## config.mk

```make
export PLATFORM = asap7
export DESIGN_NAME = snoop_bus_arbiter
export DESIGN_NICKNAME = d
export VERILOG_FILES = /design/src/rtl/snoop_bus_arbiter_pkg.sv /design/src/rtl/snoop_bus_arbiter_rr_arbiter.sv /design/src/rtl/snoop_bus_arbiter.sv
export SDC_FILE = /design/constraint.sdc
export NUM_CORES = 1
export LEC_CHECK = 0
export BUFFER_PORTS_ARGS = -buffer_cell BUFx2_ASAP7_75t_R
export CAP_MARGIN = 20
export CORE_MARGIN = 1
export CORE_UTILIZATION = 53
export CORNER = WC
export DETAILED_ROUTE_END_ITERATION = 8
export PLACE_DENSITY_LB_ADDON = 0.05
export SETUP_SLACK_MARGIN = 50.0
export SLEW_MARGIN = 20
export SYNTH_ARGS = -nofsm -noshare
export SYNTH_HDL_FRONTEND = slang
export SYNTH_SLANG_ARGS = --single-unit
```

## constraint.sdc

```tcl
# times in ps, capacitances in fF
create_clock -name clk -period 540 [get_ports clk]
set_clock_uncertainty 20 [all_clocks]
set_input_delay 81 -clock clk [delete_from_list [all_inputs] [get_ports clk]]
set_output_delay 81 -clock clk [all_outputs]
set_load 5 [all_outputs]
```

## src/rtl/snoop_bus_arbiter_pkg.sv

```systemverilog
// snoop_bus_arbiter_pkg: shared types and constants for the snooping bus arbiter.
//   bus_tx_t    : coherence bus transaction kinds
//   bus_msg_t   : {valid, bus_tx, source, addr} message carried on the bus
//   arb_state_t : arbiter transaction phases
package snoop_bus_arbiter_pkg;
  localparam int CPU_COUNT = 2;
  localparam int ADDR_W = 8;
  localparam int SRC_W = $clog2(CPU_COUNT) + 1;
  localparam int ARB_TIMEOUT = 64;
  typedef enum logic [1:0] {Bus_Idle, Bus_Rd, Bus_RdX, Bus_Upgr} bus_tx_t;
  typedef struct packed {
    logic              valid;
    bus_tx_t           bus_tx;
    logic [SRC_W-1:0]  source;
    logic [ADDR_W-1:0] addr;
  } bus_msg_t;
  typedef enum logic [2:0] {ARB_IDLE, ARB_BCAST, ARB_SNOOP, ARB_DATA, ARB_DONE} arb_state_t;
  function automatic int wrap_inc(int v, int n);
    return (v + 1 == n) ? 0 : v + 1;
  endfunction
endpackage

```

## src/rtl/snoop_bus_arbiter_rr_arbiter.sv

```systemverilog
// snoop_bus_arbiter_rr_arbiter: combinational round-robin pick of the first request at or after ptr.
//   req : request vector      ptr : highest-priority index
//   gnt : one-hot winner      idx : winner index      any : some request present
module snoop_bus_arbiter_rr_arbiter #(
  parameter int N = 2,
  parameter int IW = $clog2(N) + 1
) (
  input  logic [N-1:0]  req,
  input  logic [IW-1:0] ptr,
  output logic [N-1:0]  gnt,
  output logic [IW-1:0] idx,
  output logic          any
);
  always_comb begin
    gnt = '0;
    idx = '0;
    any = 1'b0;
    for (int k = 0; k < N; k++)
      if (!any && req[(int'(ptr) + k) % N]) begin
        any = 1'b1;
        idx = IW'((int'(ptr) + k) % N);
        gnt[(int'(ptr) + k) % N] = 1'b1;
      end
  end
endmodule

```

## src/rtl/snoop_bus_arbiter.sv

```systemverilog
// snoop_bus_arbiter: round-robin owner of the single snooping coherence bus, one transaction at a time.
//   req_msg_i    : per-cache request (valid + non-idle tx is eligible)
//   gnt_o        : one-hot grant, BCAST cycle only
//   bus_msg_o    : winner's message with source rewritten, BCAST cycle only
//   snoop_done_i : per-cache snoop-complete pulses     shared_i : line held, qualified by snoop_done_i
//   xfer_done_i  : data delivered (only observed while waiting for data)
//   done_o/done_id_o/shared_o : completion pulse, requester index, shared result
//   busy_o       : transaction in flight               err_o : sticky watchdog expiry
module snoop_bus_arbiter
  import snoop_bus_arbiter_pkg::*;
#(
  parameter int NUM_CPUS = CPU_COUNT,
  parameter int TIMEOUT_CYCLES = ARB_TIMEOUT
) (
  input  logic                      clk,
  input  logic                      rst_n,
  input  bus_msg_t                  req_msg_i [NUM_CPUS],
  output logic [NUM_CPUS-1:0]       gnt_o,
  output bus_msg_t                  bus_msg_o,
  input  logic [NUM_CPUS-1:0]       snoop_done_i,
  input  logic [NUM_CPUS-1:0]       shared_i,
  input  logic                      xfer_done_i,
  output logic                      done_o,
  output logic [$clog2(NUM_CPUS):0] done_id_o,
  output logic                      shared_o,
  output logic                      busy_o,
  output logic                      err_o
);
  localparam int IW = $clog2(NUM_CPUS) + 1;
  localparam int WD_W = TIMEOUT_CYCLES > 1 ? $clog2(TIMEOUT_CYCLES) + 1 : 1;
  arb_state_t state, state_d;
  logic [NUM_CPUS-1:0] elig, arb_gnt, win_oh, ack;
  logic [IW-1:0] arb_idx, winner, rr_ptr;
  logic arb_any, shared_acc, wd_hit, ack_all;
  logic [WD_W-1:0] wd;
  bus_msg_t msg_q, win_msg;
  snoop_bus_arbiter_rr_arbiter #(.N(NUM_CPUS), .IW(IW)) u_rr (
    .req(elig),
    .ptr(rr_ptr),
    .gnt(arb_gnt),
    .idx(arb_idx),
    .any(arb_any)
  );
  always_comb begin
    elig = '0;
    win_msg = '0;
    for (int i = 0; i < NUM_CPUS; i++) begin
      elig[i] = req_msg_i[i].valid && req_msg_i[i].bus_tx != Bus_Idle;
      if (IW'(i) == arb_idx) win_msg = req_msg_i[i];
    end
    win_msg.source = SRC_W'(arb_idx);
  end
  // Same-cycle snoop pulses count toward completion; the winner's own ack is preset in BCAST.
  always_comb begin
    ack_all = &(ack | snoop_done_i);
    wd_hit = TIMEOUT_CYCLES != 0 && int'(wd) + 1 == TIMEOUT_CYCLES;
    state_d = state;
    case (state)
      ARB_IDLE:  state_d = arb_any ? ARB_BCAST : ARB_IDLE;
      ARB_BCAST: state_d = ARB_SNOOP;
      ARB_SNOOP: state_d = wd_hit ? ARB_DONE : !ack_all ? ARB_SNOOP :
                           msg_q.bus_tx == Bus_Upgr ? ARB_DONE : ARB_DATA;
      ARB_DATA:  state_d = (wd_hit || xfer_done_i) ? ARB_DONE : ARB_DATA;
      ARB_DONE:  state_d = ARB_IDLE;
      default:   state_d = ARB_IDLE;
    endcase
    busy_o = state != ARB_IDLE;
    gnt_o = state == ARB_BCAST ? win_oh : '0;
    bus_msg_o = state == ARB_BCAST ? msg_q : '0;
    done_o = state == ARB_DONE;
    done_id_o = done_o ? winner : '0;
    shared_o = done_o && shared_acc;
  end
  always_ff @(posedge clk or negedge rst_n) begin
    if (!rst_n) begin
      state <= ARB_IDLE;
      rr_ptr <= '0;
      winner <= '0;
      win_oh <= '0;
      msg_q <= '0;
      ack <= '0;
      shared_acc <= 1'b0;
      wd <= '0;
      err_o <= 1'b0;
    end else begin
      state <= state_d;
      if (state == ARB_IDLE && arb_any) begin
        winner <= arb_idx;
        win_oh <= arb_gnt;
        msg_q <= win_msg;
      end
      if (state == ARB_BCAST) begin
        ack <= win_oh;
        shared_acc <= 1'b0;
        wd <= '0;
      end
      if (state == ARB_SNOOP) begin
        ack <= ack | snoop_done_i;
        shared_acc <= shared_acc | (|(shared_i & snoop_done_i & ~win_oh));
      end
      if (state == ARB_SNOOP || state == ARB_DATA) begin
        wd <= wd + 1'b1;
        if (wd_hit) err_o <= 1'b1;
      end
      if (state == ARB_DONE) rr_ptr <= IW'(wrap_inc(int'(winner), NUM_CPUS));
    end
  end
endmodule

```

; ---- Yosys cells after proc, flatten, opt, wreduce, memory -nomap -nowiden
; Index checks and enable logic that the tools add are counted.
[op_classes]
reduce_logical = 20
n_eq_ne = 8
muxes = 33
bitwise_logic = 7
add_sub_neg = 4
magnitude_cmp = 4
[ops]
columns = cell, n
row1 = 2-to-1 mux 13 bit, 3
row2 = 2-to-1 mux 1 bit, 14
row3 = 2-to-1 mux 2 bit, 7
row4 = 2-to-1 mux 7 bit, 2
row5 = 2-to-1 mux 3 bit, 4
row6 = one-hot mux 3 bit (4 select lines), 1
row7 = equality test 3 x 2 -> 1 bit (second input constant), 3
row8 = adder 7 x 1 -> 8 bit (second input constant), 1
row9 = equality test 8 x 7 -> 1 bit (second input constant), 1
row10 = nonzero test 2 bit, 4
row11 = adder 7 x 1 -> 7 bit (second input constant), 1
row12 = logical AND 1 bit, 7
row13 = bitwise AND 2 bit, 2
row14 = bitwise OR 2 bit, 2
row15 = AND reduction 2 bit, 2
row16 = adder 2 x 1 -> 3 bit (second input constant), 1
row17 = equality test 3 x 1 -> 1 bit (second input constant), 1
row18 = equality test 3 bit (second input constant), 1
row19 = zero test 3 bit, 1
row20 = < comparator 2 x 3 -> 1 bit (second input constant), 1
row21 = nonzero test 3 bit, 1
row22 = demux 1 bit (select 1 bit), 2
row23 = equality test 1 x 2 -> 1 bit (first input constant), 1
row24 = equality test 2 bit (second input constant), 1
row25 = other kinds (11), 12
[totals]
elab_cells = 87
ff_bits = 30
out_inout_bits = 21
input_bits = 33

; ---- Logic depth before layout (Yosys ltp)
; Gate-level depths: netlist (run 1).
[logic_depth]
word_depth = 11
ltp_mapped = 7
depth_no_buf = 4

; ---- Cells and area by module
; From an unflattened synthesis (run 1), not the netlist that was laid out.
[hier_totals]
cells_unflattened = 206
hier_area_um2 = 27.104
[modules_own_cells]
columns = module, seq_area_each_um2, area_per_inst_um2, n_inst, cells_each
row1 = snoop_bus_arbiter, 11.751, 26.521, 1, 199
row2 = snoop_bus_arbiter_rr_arbiter, 0.000, 0.583, 1, 7

; ---- Least setup slack after synthesis (run 1)
; Ideal clock, no wire load.
[synth_timing]
kind = register -> output
start = reg state[1]
end = out bus_msg_o[0] in the netlist's numbering
arrival_ps = 348.7
required_time_ps = 439.0
path_slack_ps = 90.3
stages_incl_launch_ff = 7
path_buffers = 3
cell_sequence = DFFASRHQNx1 BUFx3 NAND2x1 OR2x2 BUFx3 BUFx2 NOR2x1
[synth_rtl]
columns = item, line
row1 = start: declaration, snoop_bus_arbiter.sv:31  ; arb_state_t state, state_d;
row2 = start signal: assignment, snoop_bus_arbiter.sv:86  ; state <= state_d;
row3 = end: declaration, snoop_bus_arbiter.sv:19  ; output bus_msg_t bus_msg_o,

; ---- Final worst setup path (run 1)
[layout_timing]
start = reg state[1]
end = out gnt_o[1]
[layout_via]
elab_chain_len = 2
[layout_lines]
columns = item, line
row1 = equality test 3 x 1 -> 1 bit, snoop_bus_arbiter.sv:68  ; gnt_o = state == ARB_BCAST ? win_oh : '0;
row2 = 2-to-1 mux 2 bit, snoop_bus_arbiter.sv:68
row3 = end: declaration, snoop_bus_arbiter.sv:18  ; output logic [NUM_CPUS-1:0] gnt_o,
; Every way passes these cells.

==> results of run 1 <==
flip-flops by register name, indices dropped and copies added, names as in the netlist:
name,flops
msg_q,12
wd,7
state,3
ack,2
err_o,1
rr_ptr,1
shared_acc,1
win_oh,1
logic make-up (layout without fill, tap and decap cells):
kind of cell | count (synthesis) | count (layout) | synth area share (%)
flip-flops | 28 | 28 | 43.1
AO/OA/AOI/OAI | 50 | 50 | 22.1
buffers and inverters | 31 | 76 | 8.28
XOR/XNOR | 1 | 1 | 0.651
AND/OR/NAND/NOR | 66 | 66 | 25.5
other | 2 | 30 | 0.355
through the flow:
stage / worst slack (ps) / utilization (%) / instances
finish: 58.0 / 69.6 / 299
global route: 42.1 / 69.6 / 299
CTS: 56.6 / 69.0 / 296
detailed placement: 74.7 / 67.8 / 290
global placement: 76.3 / 67.8 / 290
floorplan: 90.3 / - / 206
area by class of cell:
class | count | share of cell area [%]
well taps | 48 | 4.60
multi-input cells | 117 | 39.4
clock buffers | 3 | 0.719
inverters | 16 | 2.30
tie cells | 30 | 4.31
flip-flops and latches | 28 | 34.9
repair buffers | 57 | 13.8
critical path, stage by stage, from the launching register on:
cell	delay (ps)
DFFASRHQNx1	113
NAND2x1	45
OR2x6	63
NOR2x1	32
BUFx2	50
power by group through the flow:
| stage | sequential [mW] | combinational, mW | clock [mW] |
|---|---|---|---|
| finish | 0.0874 | 0.146 | 0.0182 |
| global route | 0.0887 | 0.153 | 0.0194 |
| CTS | 0.0874 | 0.144 | 0.0184 |
| detailed placement | 0.0915 | 0.137 | 0 |
| global placement | 0.0911 | 0.135 | 0 |
| floorplan | 0.0861 | 0.126 | 0 |
final timing paths:
| kind | depth (start not counted) | slack (ps) | start | to |
|---|---|---|---|---|
| setup reg to reg | 4 | 104 | wd[1] | err_o |
| hold / removal | 1 | 6 | rst_n | msg_q[1] |
| max in group asynchronous | 1 | 446 | rst_n | msg_q[4] |
| hold reg to reg | 1 | 63 | msg_q[12] | msg_q[12] |
| setup / recovery | 4 | 58 | state[1] | gnt_o[1] |
| min in group clk | 4 | 25 | req_msg_i[12] | win_oh[0] |
what timing repair did:
action | 4_1_cts | 5_1_grt
pin swaps | 0 | 1
setup buffers | 3 | 3
gates cloned | 0 | 0
gates resized for setup | 2 | 1
endpoints found under the setup margin | 17 | 5
hold buffers | 0 | 0
layer usage:
layer	share of wire (%)	vias up	GRT usage [%]	wire (um)
M7	0	-	0	0
M6	0	0	0	0
M5	5.0	0	3.12	24
M4	10	29	2.77	50
M3	52	125	16.8	248
M2	32	969	15.3	154
M1	-	713	-	-
placed cells by master, fill, tap and decap left out, types with 2 or more instances in the layout:
cell / instances
BUFx2: 58
DFFASRHQNx1: 28
TIEHIx1: 28
OA21x2: 21
NOR2x1: 20
INVx1: 16
NAND2x1: 16
OR3x1: 12
AO21x1: 10
OAI21x1: 7
OR4x2: 3
AND2x2: 3
OA211x2: 3
OR4x1: 2
NAND3x1: 2
OR2x2: 2
NOR3x1: 2
AOI21x1: 2
TIELOx1: 2
BUFx3: 2
==> out/metrics.cfg, run 1 <==
[timing]
setup_viol=0
maxSlewViolCount=0
fin_hold_ws_ps=6.12
finalHoldViolations=0
max_slew_margin_pct=40.4
finalSetupTns_ps=0
period_minus_slack_ps=482
worstMarginPinSlew_ps=191
rsz0062_at_grt=true
max_freq_mhz=2070
final_min_period_over_clock_period_pct=89.3

[worst_setup_path]
crit_arrival_ps=381
critPathLaunchType=flop
cp_max_fo=18
cp-end-kind=output pin
worstPathRequired_ps=439
crit_type=reg2out

[routing]
routed_wl_um=477
antenna_left=0
via_per_inst=6.14
avgRoutedWirePerCell_um=1.60
drcViolationCount=0
first_pass_iters=4
vias=1836
first_iter_violations=42

[outcome]
status=complete, no violations

[floorplanning]
fp.coreArea_um2=43.7
placement_rows=24
ios=54
start_util_pct=56.4
dieArea_um2=77.8
die_w_um=8.82
die-height_um=8.82

[pwr]
power_frac_comb_pct=58.0
leakage_nw=297
p_sw_share_pct=45.0
power_frac_clock_pct=7.2
vdd_drop_max_mv=1.91
p_int_uw=138
p_sw_uw=113
powerDensity_nw_per_um2=8270
sequentialPowerShare_pct=34.8
finalPower_uw=252

[synth]
synth_most_common_cell=DFFASRHQNx1
synth_area_um2=24.7
yosysUniqueCellTypes=33
synth-async-reset-ratio_pct=100
syn_avg_cell_area_um2=0.139
yosysTopAreaCellShare_pct=43.1
yosys-top-cells-count=28 x DFFASRHQNx1, 21 x OA21x2, 20 x NOR2x1
synth.area.top_cells=DFFASRHQNx1 43%, OA21x2 8.7%, NOR2x1 7.1%
ys_seq_area_share_pct=43.1
yosys.area.top_type=DFFASRHQNx1
ys.flop_type=DFFASRHQNx1
yosys_warnings=1
synth_seq_cells=28
synth_cells=178

[run]
cap_viol_max_count=0

[clocking]
h-tree-depth=1
cts.sinks=28
cts_tree=done
cts_buffer_depth=2
clkTransAtPathRegs_ps=71
numCtsBuffers=3
cts_root_buf=BUFx2
clock_latency_ps=77

[final_layout]
multi_input_area_um2=12.0
insertedDiodeCount=0
seq_area_um2=10.6
fill_cells=253
area_growth_pct=23.4
design_area_um2=30.4
drive_gt1_share_pct=39.4
nets=286

[worst_hold_path]
min_path_type=in2async

[placement]
gp_congestion=0.527
dp.final_hpwl_um=368
place_area_um2=29.7
io_buffer_count=47

[global_routing]
grt-ovfl-total=0
grt_pass1_wl_um=786
grt_util_all_layers_pct=7.82
first_global_vias=1828
grt_max_degree=29

(Power assumes the default switching activity.)
==> run 2: changes to the inputs <==
--- a/config.mk
+++ b/config.mk
@@ -7,7 +7,7 @@
 export LEC_CHECK = 0
 export BUFFER_PORTS_ARGS = -buffer_cell BUFx2_ASAP7_75t_R
 export CAP_MARGIN = 20
-export CORE_MARGIN = 1
+export CORE_MARGIN = 2
 export CORE_UTILIZATION = 53
 export CORNER = WC
 export DETAILED_ROUTE_END_ITERATION = 8
==> run 2 against run 1 <==
- core utilization up 0.37 points
- worst setup slack lost 6.6 ps
- non-clock buffer count is 1 lower
- maximum frequency decreased by 1.4%
- die area increased by 50%
- largest cell class unchanged
- largest power group unchanged
==> out/metrics.cfg, run 2 (same netlist as run 1, synthesis figures left out) <==
[placement]
dp.final_hpwl_um=423  ; was 368 um
io_buffer_count=47  ; unchanged
pre_cts_ws_ps=71.3  ; was 74.7 ps
gp_congestion=0.529  ; was 0.527
dp.cells=289  ; was 290

[global_routing]
first_global_vias=1808  ; was 1828
grt-ovfl-total=0  ; unchanged
grt_max_degree=29  ; unchanged
grt_util_all_layers_pct=5.71  ; was 7.82%
grt_pass1_wl_um=846  ; was 786 um

[final_layout]
regMostFlops=msg_q  ; unchanged
final_common_cell=BUFx2  ; unchanged
reg_top3=msg_q x12, wd x7, state x3  ; unchanged
area_growth_pct=24.1  ; was 23.4%
layout_common_cells=58 x BUFx2, 28 x DFFASRHQNx1, 28 x TIEHIx1  ; unchanged
multi_input_area_um2=12.2  ; was 12.0 um^2
fill_cells=265  ; was 253
seq_area_um2=10.6  ; unchanged
drive_gt1_share_pct=39.7  ; was 39.4%
nets=286  ; unchanged
finalNonFillerCells=300  ; was 299
insertedDiodeCount=0  ; unchanged
largest_reg_flops=12  ; unchanged

[worst_setup_path]
cp-end-kind=output pin  ; unchanged
crit_start=state[1]  ; unchanged
reg2reg_depth=5  ; was 4
path_depth=5  ; was 4
worstPathRequired_ps=439  ; about the same
path_delay_family=flip-flops  ; was simple AND/OR/NAND/NOR gates
cp_max_fo=4  ; was 18
crit_type=reg2out  ; unchanged
crit_chain=BUFx2 > NAND2x1 > OR2x2 > NOR2x1 > BUFx3  ; was NAND2x1 > OR2x6 > NOR2x1 > BUFx2
crit_arrival_ps=388  ; was 381 ps
critPathSlowestCell=DFFASRHQNx1  ; unchanged
crit_end=done_id_o[0]  ; was gnt_o[1]
critPathLaunchType=flop  ; unchanged
r2r_end=msg_q[5]  ; was err_o
path_buf_inv=2  ; was 1
r2r-start=state[0]  ; was wd[1]
worst-r2r-setup-slack_ps=56  ; was 104 ps
critPathMaxStageDelay_ps=117  ; was 113 ps

[floorplanning]
ios=54  ; unchanged
placement_rows=24  ; unchanged
fp.coreArea_um2=43.7  ; unchanged
die-height_um=10.8  ; was 8.82 um
dieArea_um2=117  ; was 77.8 um^2
die_w_um=10.8  ; was 8.82 um
start_util_pct=56.4  ; unchanged

[timing]
maxSlewViolCount=0  ; unchanged
max_freq_mhz=2050  ; was 2070 MHz
setup_slack_ps=51.4  ; was 58.0 ps
setup_viol=0  ; unchanged
rsz0062_at_grt=true  ; unchanged
finalSetupTns_ps=0  ; unchanged
worstMarginPinSlew_ps=189  ; was 191 ps
final_min_period_over_clock_period_pct=90.5  ; was 89.3%
period_minus_slack_ps=489  ; was 482 ps
finalHoldViolations=0  ; unchanged
max_slew_margin_pct=40.9  ; was 40.4%
fin_hold_ws_ps=0.498  ; was 6.12 ps

[clocking]
clkTransAtPathRegs_ps=77  ; was 71 ps
numCtsBuffers=3  ; unchanged
ctsHoldBuffers=0  ; unchanged
h-tree-depth=1  ; unchanged
clock_latency_ps=80  ; was 77 ps
cts.sinks=28  ; unchanged
cts_buffer_depth=2  ; unchanged
cts_root_buf=BUFx2  ; unchanged
cts_tree=done  ; unchanged

[run]
cap_viol_max_count=0  ; unchanged

[pwr]
finalPower_uw=258  ; was 252 uW
vdd_drop_max_mv=1.98  ; was 1.91 mV
leakage_nw=300  ; was 297 nW
powerDensity_nw_per_um2=8450  ; was 8270 nW/um^2

[routing]
avgRoutedWirePerCell_um=1.83  ; was 1.60 um
first_pass_iters=4  ; unchanged
antenna_left=0  ; unchanged
via_per_inst=6.23  ; was 6.14
first_iter_violations=63  ; was 42
vias=1869  ; was 1836
drcViolationCount=0  ; unchanged
routed_wl_um=549  ; was 477 um

[worst_hold_path]
min_path_type=in2async  ; unchanged

[outcome]
status=complete, no violations  ; unchanged

run 2: per-layer routing:
layer	GRT usage, %	wire length [um]	share of wire, %	vias up
M7	0	0	0	-
M6	0	0	0	0
M5	2.40	35	6.4	0
M4	2.16	60	11	32
M3	12.3	278	51	131
M2	10.7	174	32	991
M1	-	-	-	715
run 2: worst min path at each step:
stage                      endpoint  cells past startpoint
after global placement    msg_q[12]                      1
after floorplan              ack[0]                      0
after detailed placement  msg_q[12]                      1
after CTS                 msg_q[12]                      1
final                      msg_q[5]                      1
after global routing       msg_q[5]                      1
run 2: timing repair:
item | CTS | global route
endpoints found under the hold margin | 0 | 0
gates cloned | 0 | 1
setup buffers | 4 | 2
setup endpoints to repair | 17 | 13
gates resized for setup | 3 | 1
pin swaps | 0 | 1
run 2: final cells by class:
cell class,instances,area share (%)
Sequential cell,28,34.7
Clock buffer,3,0.715
Tie cell,30,4.29
Multi-Input combinational cell,118,39.8
Clock inverter,1,0.238
Timing Repair Buffer,56,13.4
Inverter,16,2.29
Tap cell,48,4.58
run 2: report_power, final:
group | switching, mW | internal [mW]
clock | 0.0148 | 0.00523
sequential | 0.0174 | 0.0705
combinational | 0.0854 | 0.0648
total | 0.118 | 0.141
run 2: metrics by stage:
step,util (%),instance area (um^2)
2_1_floorplan,-,25.9
3_3_place_gp,67.6,29.6
3_5_place_dp,67.6,29.6
4_1_cts,69.2,30.3
5_1_grt,69.9,30.6
6_report,69.9,30.6
==> run 3: changes to the inputs <==
--- a/config.mk
+++ b/config.mk
@@ -7,11 +7,11 @@
 export LEC_CHECK = 0
 export BUFFER_PORTS_ARGS = -buffer_cell BUFx2_ASAP7_75t_R
 export CAP_MARGIN = 20
-export CORE_MARGIN = 2
 export CORE_UTILIZATION = 53
 export CORNER = WC
+export CTS_CLUSTER_SIZE = 40
 export DETAILED_ROUTE_END_ITERATION = 8
-export PLACE_DENSITY_LB_ADDON = 0.05
+export PLACE_DENSITY = 0.79
 export SETUP_SLACK_MARGIN = 50.0
 export SLEW_MARGIN = 20
 export SYNTH_ARGS = -nofsm -noshare
==> run 3 against run 2 <==
- power up 1.3%
- critical path depth decreased by 1
- hold slack improved by 3.3 ps
- worst setup slack improved by 12 ps
- register-to-register slack improved by 16 ps
- core utilization grew 0.97 points
- final cell count increased by 1.3%
- non-clock buffer count increased by 4
- design area is 1.4% higher
==> out/metrics.cfg, run 3 (same netlist as run 1, synthesis figures left out) <==
[floorplanning]
dieArea_um2=77.8  ; was 117 um^2
placement_rows=24  ; unchanged
fp.coreArea_um2=43.7  ; unchanged
die-height_um=8.82  ; was 10.8 um
die_w_um=8.82  ; was 10.8 um
ios=54  ; unchanged
start_util_pct=56.4  ; unchanged

[global_routing]
grt-ovfl-total=0  ; unchanged
grt_pass1_wl_um=719  ; was 846 um
first_global_vias=1748  ; was 1808
grt_max_degree=29  ; unchanged
grt_util_all_layers_pct=7.13  ; was 5.71%

[final_layout]
reg_top3=msg_q x12, wd x7, state x3  ; unchanged
final_common_cell=BUFx2  ; unchanged
nets=290  ; was 286
drive_gt1_share_pct=40.6  ; was 39.7%
area_growth_pct=25.8  ; was 24.1%
largest_reg_flops=12  ; unchanged
layout_common_cells=60 x BUFx2, 28 x DFFASRHQNx1, 28 x TIEHIx1  ; was 58 x BUFx2, 28 x DFFASRHQNx1, 28 x TIEHIx1
regMostFlops=msg_q  ; unchanged
insertedDiodeCount=0  ; unchanged

[timing]
final_min_period_over_clock_period_pct=88.3  ; was 90.5%
maxSlewViolCount=0  ; unchanged
rsz0062_at_grt=true  ; unchanged
setup_viol=0  ; unchanged
finalSetupTns_ps=0  ; unchanged
max_freq_mhz=2100  ; was 2050 MHz
period_minus_slack_ps=477  ; was 489 ps
worstMarginPinSlew_ps=185  ; was 189 ps
finalHoldViolations=0  ; unchanged
max_slew_margin_pct=42.3  ; was 40.9%

[worst_setup_path]
cp-end-kind=output pin  ; unchanged
reg2reg_depth=6  ; was 5
r2r_end=msg_q[2]  ; was msg_q[5]
crit_type=reg2out  ; unchanged
critPathLaunchType=flop  ; unchanged
r2r-start=state[1]  ; was state[0]
worst-r2r-setup-slack_ps=72  ; was 56 ps
cp_max_fo=9  ; was 4
crit_chain=NAND2x1 > OR2x6 > NOR2x1 > BUFx2  ; was BUFx2 > NAND2x1 > OR2x2 > NOR2x1 > BUFx3
worstPathRequired_ps=439  ; about the same
crit_arrival_ps=376  ; was 388 ps
critPathSlowestCell=DFFASRHQNx1  ; unchanged
critPathMaxStageDelay_ps=117  ; about the same

[placement]
gp_congestion=0.523  ; was 0.529
dp.final_hpwl_um=338  ; was 423 um
io_buffer_count=47  ; unchanged

[clocking]
cts_buffer_depth=2  ; unchanged
cts_root_buf=BUFx2  ; unchanged
clock_latency_ps=76  ; was 80 ps
numCtsBuffers=3  ; unchanged
h-tree-depth=1  ; unchanged
cts_tree=done  ; unchanged
clkTransAtPathRegs_ps=70  ; was 77 ps
cts.sinks=28  ; unchanged

[pwr]
leakage_nw=307  ; was 300 nW
powerDensity_nw_per_um2=8440  ; was 8450 nW/um^2
finalPower_uw=262  ; was 258 uW
vdd_drop_max_mv=1.91  ; was 1.98 mV

[routing]
first_iter_violations=21  ; was 63
via_per_inst=6.14  ; was 6.23
avgRoutedWirePerCell_um=1.49  ; was 1.83 um
routed_wl_um=453  ; was 549 um
antenna_left=0  ; unchanged
drcViolationCount=0  ; unchanged
first_pass_iters=3  ; was 4
vias=1866  ; was 1869

[run]
cap_viol_max_count=0  ; unchanged

[outcome]
status=complete, no violations  ; unchanged

[worst_hold_path]
min_path_type=in2async  ; unchanged

[run 3: power by group]
| part | switching [mW] | leakage (nW) | internal, mW |
|---|---|---|---|
| Clock | 0.0134 | 6.13 | 0.00939 |
| Combinational | 0.0836 | 233 | 0.0677 |
| Sequential | 0.0169 | 68.0 | 0.0705 |
| Total | 0.114 | 307 | 0.148 |
[run 3: worst max-delay path, delay by kind of cell (launching register included)]
kind	cells	cell delay [ps]
DFF	1	117
and+or+nand+nor	3	132
buffers and inverters	1	51
[run 3: what timing repair did]
action,in CTS,in global routing
gates resized for setup,3,2
hold buffers,0,0
pin swaps,0,2
setup endpoints to repair,17,12
cloned,0,1
setup buffers,4,5
[run 3: worst max path at each step]
stage / slack (ps) / start / to
6_report: 63 / state[1] / bus_msg_o[8]
5_1_grt: 46 / state[1] / gnt_o[1]
4_1_cts: 50 / state[1] / gnt_o[1]
3_5_place_dp: 74 / state[2] / bus_msg_o[8]
3_3_place_gp: 76 / state[2] / bus_msg_o[8]
2_1_floorplan: 90 / state[1] / bus_msg_o[0]
[run 3: layout make-up]
type                            instances  area (um^2)
Sequential cell                        28         10.6
Fill cell                             250         12.7
Multi-Input combinational cell        118         12.2
Inverter                               16        0.700
Timing Repair Buffer                   60         4.42
Clock buffer                            4        0.394
Tap cell                               48         1.40
Tie cell                               30         1.31
[run 3: per-layer routing]
metal  vias up  share of wire [%]  wire (um)  global-route usage (%)
M7           -                  0          0                       0
M6           0                  0          0                       0
M5           0                6.4         29                    3.34
M4          34                9.5         43                    2.66
M3         111                 50        225                    14.8
M2         998                 34        155                    14.1
M1         723                  -          -                       -
[run 3: per-stage QoR]
step	hold slack, ps	setup slack, ps	cells	util [%]	cell area (um^2)
6_report	3.81	63.1	304	70.9	31.0
5_1_grt	5.35	46.2	304	70.9	31.0
4_1_cts	6.02	50.1	298	69.6	30.5
3_5_place_dp	65.5	73.9	290	67.8	29.7
3_3_place_gp	64.9	75.7	290	67.8	29.7
2_1_floorplan	32.8	90.3	206	-	25.9
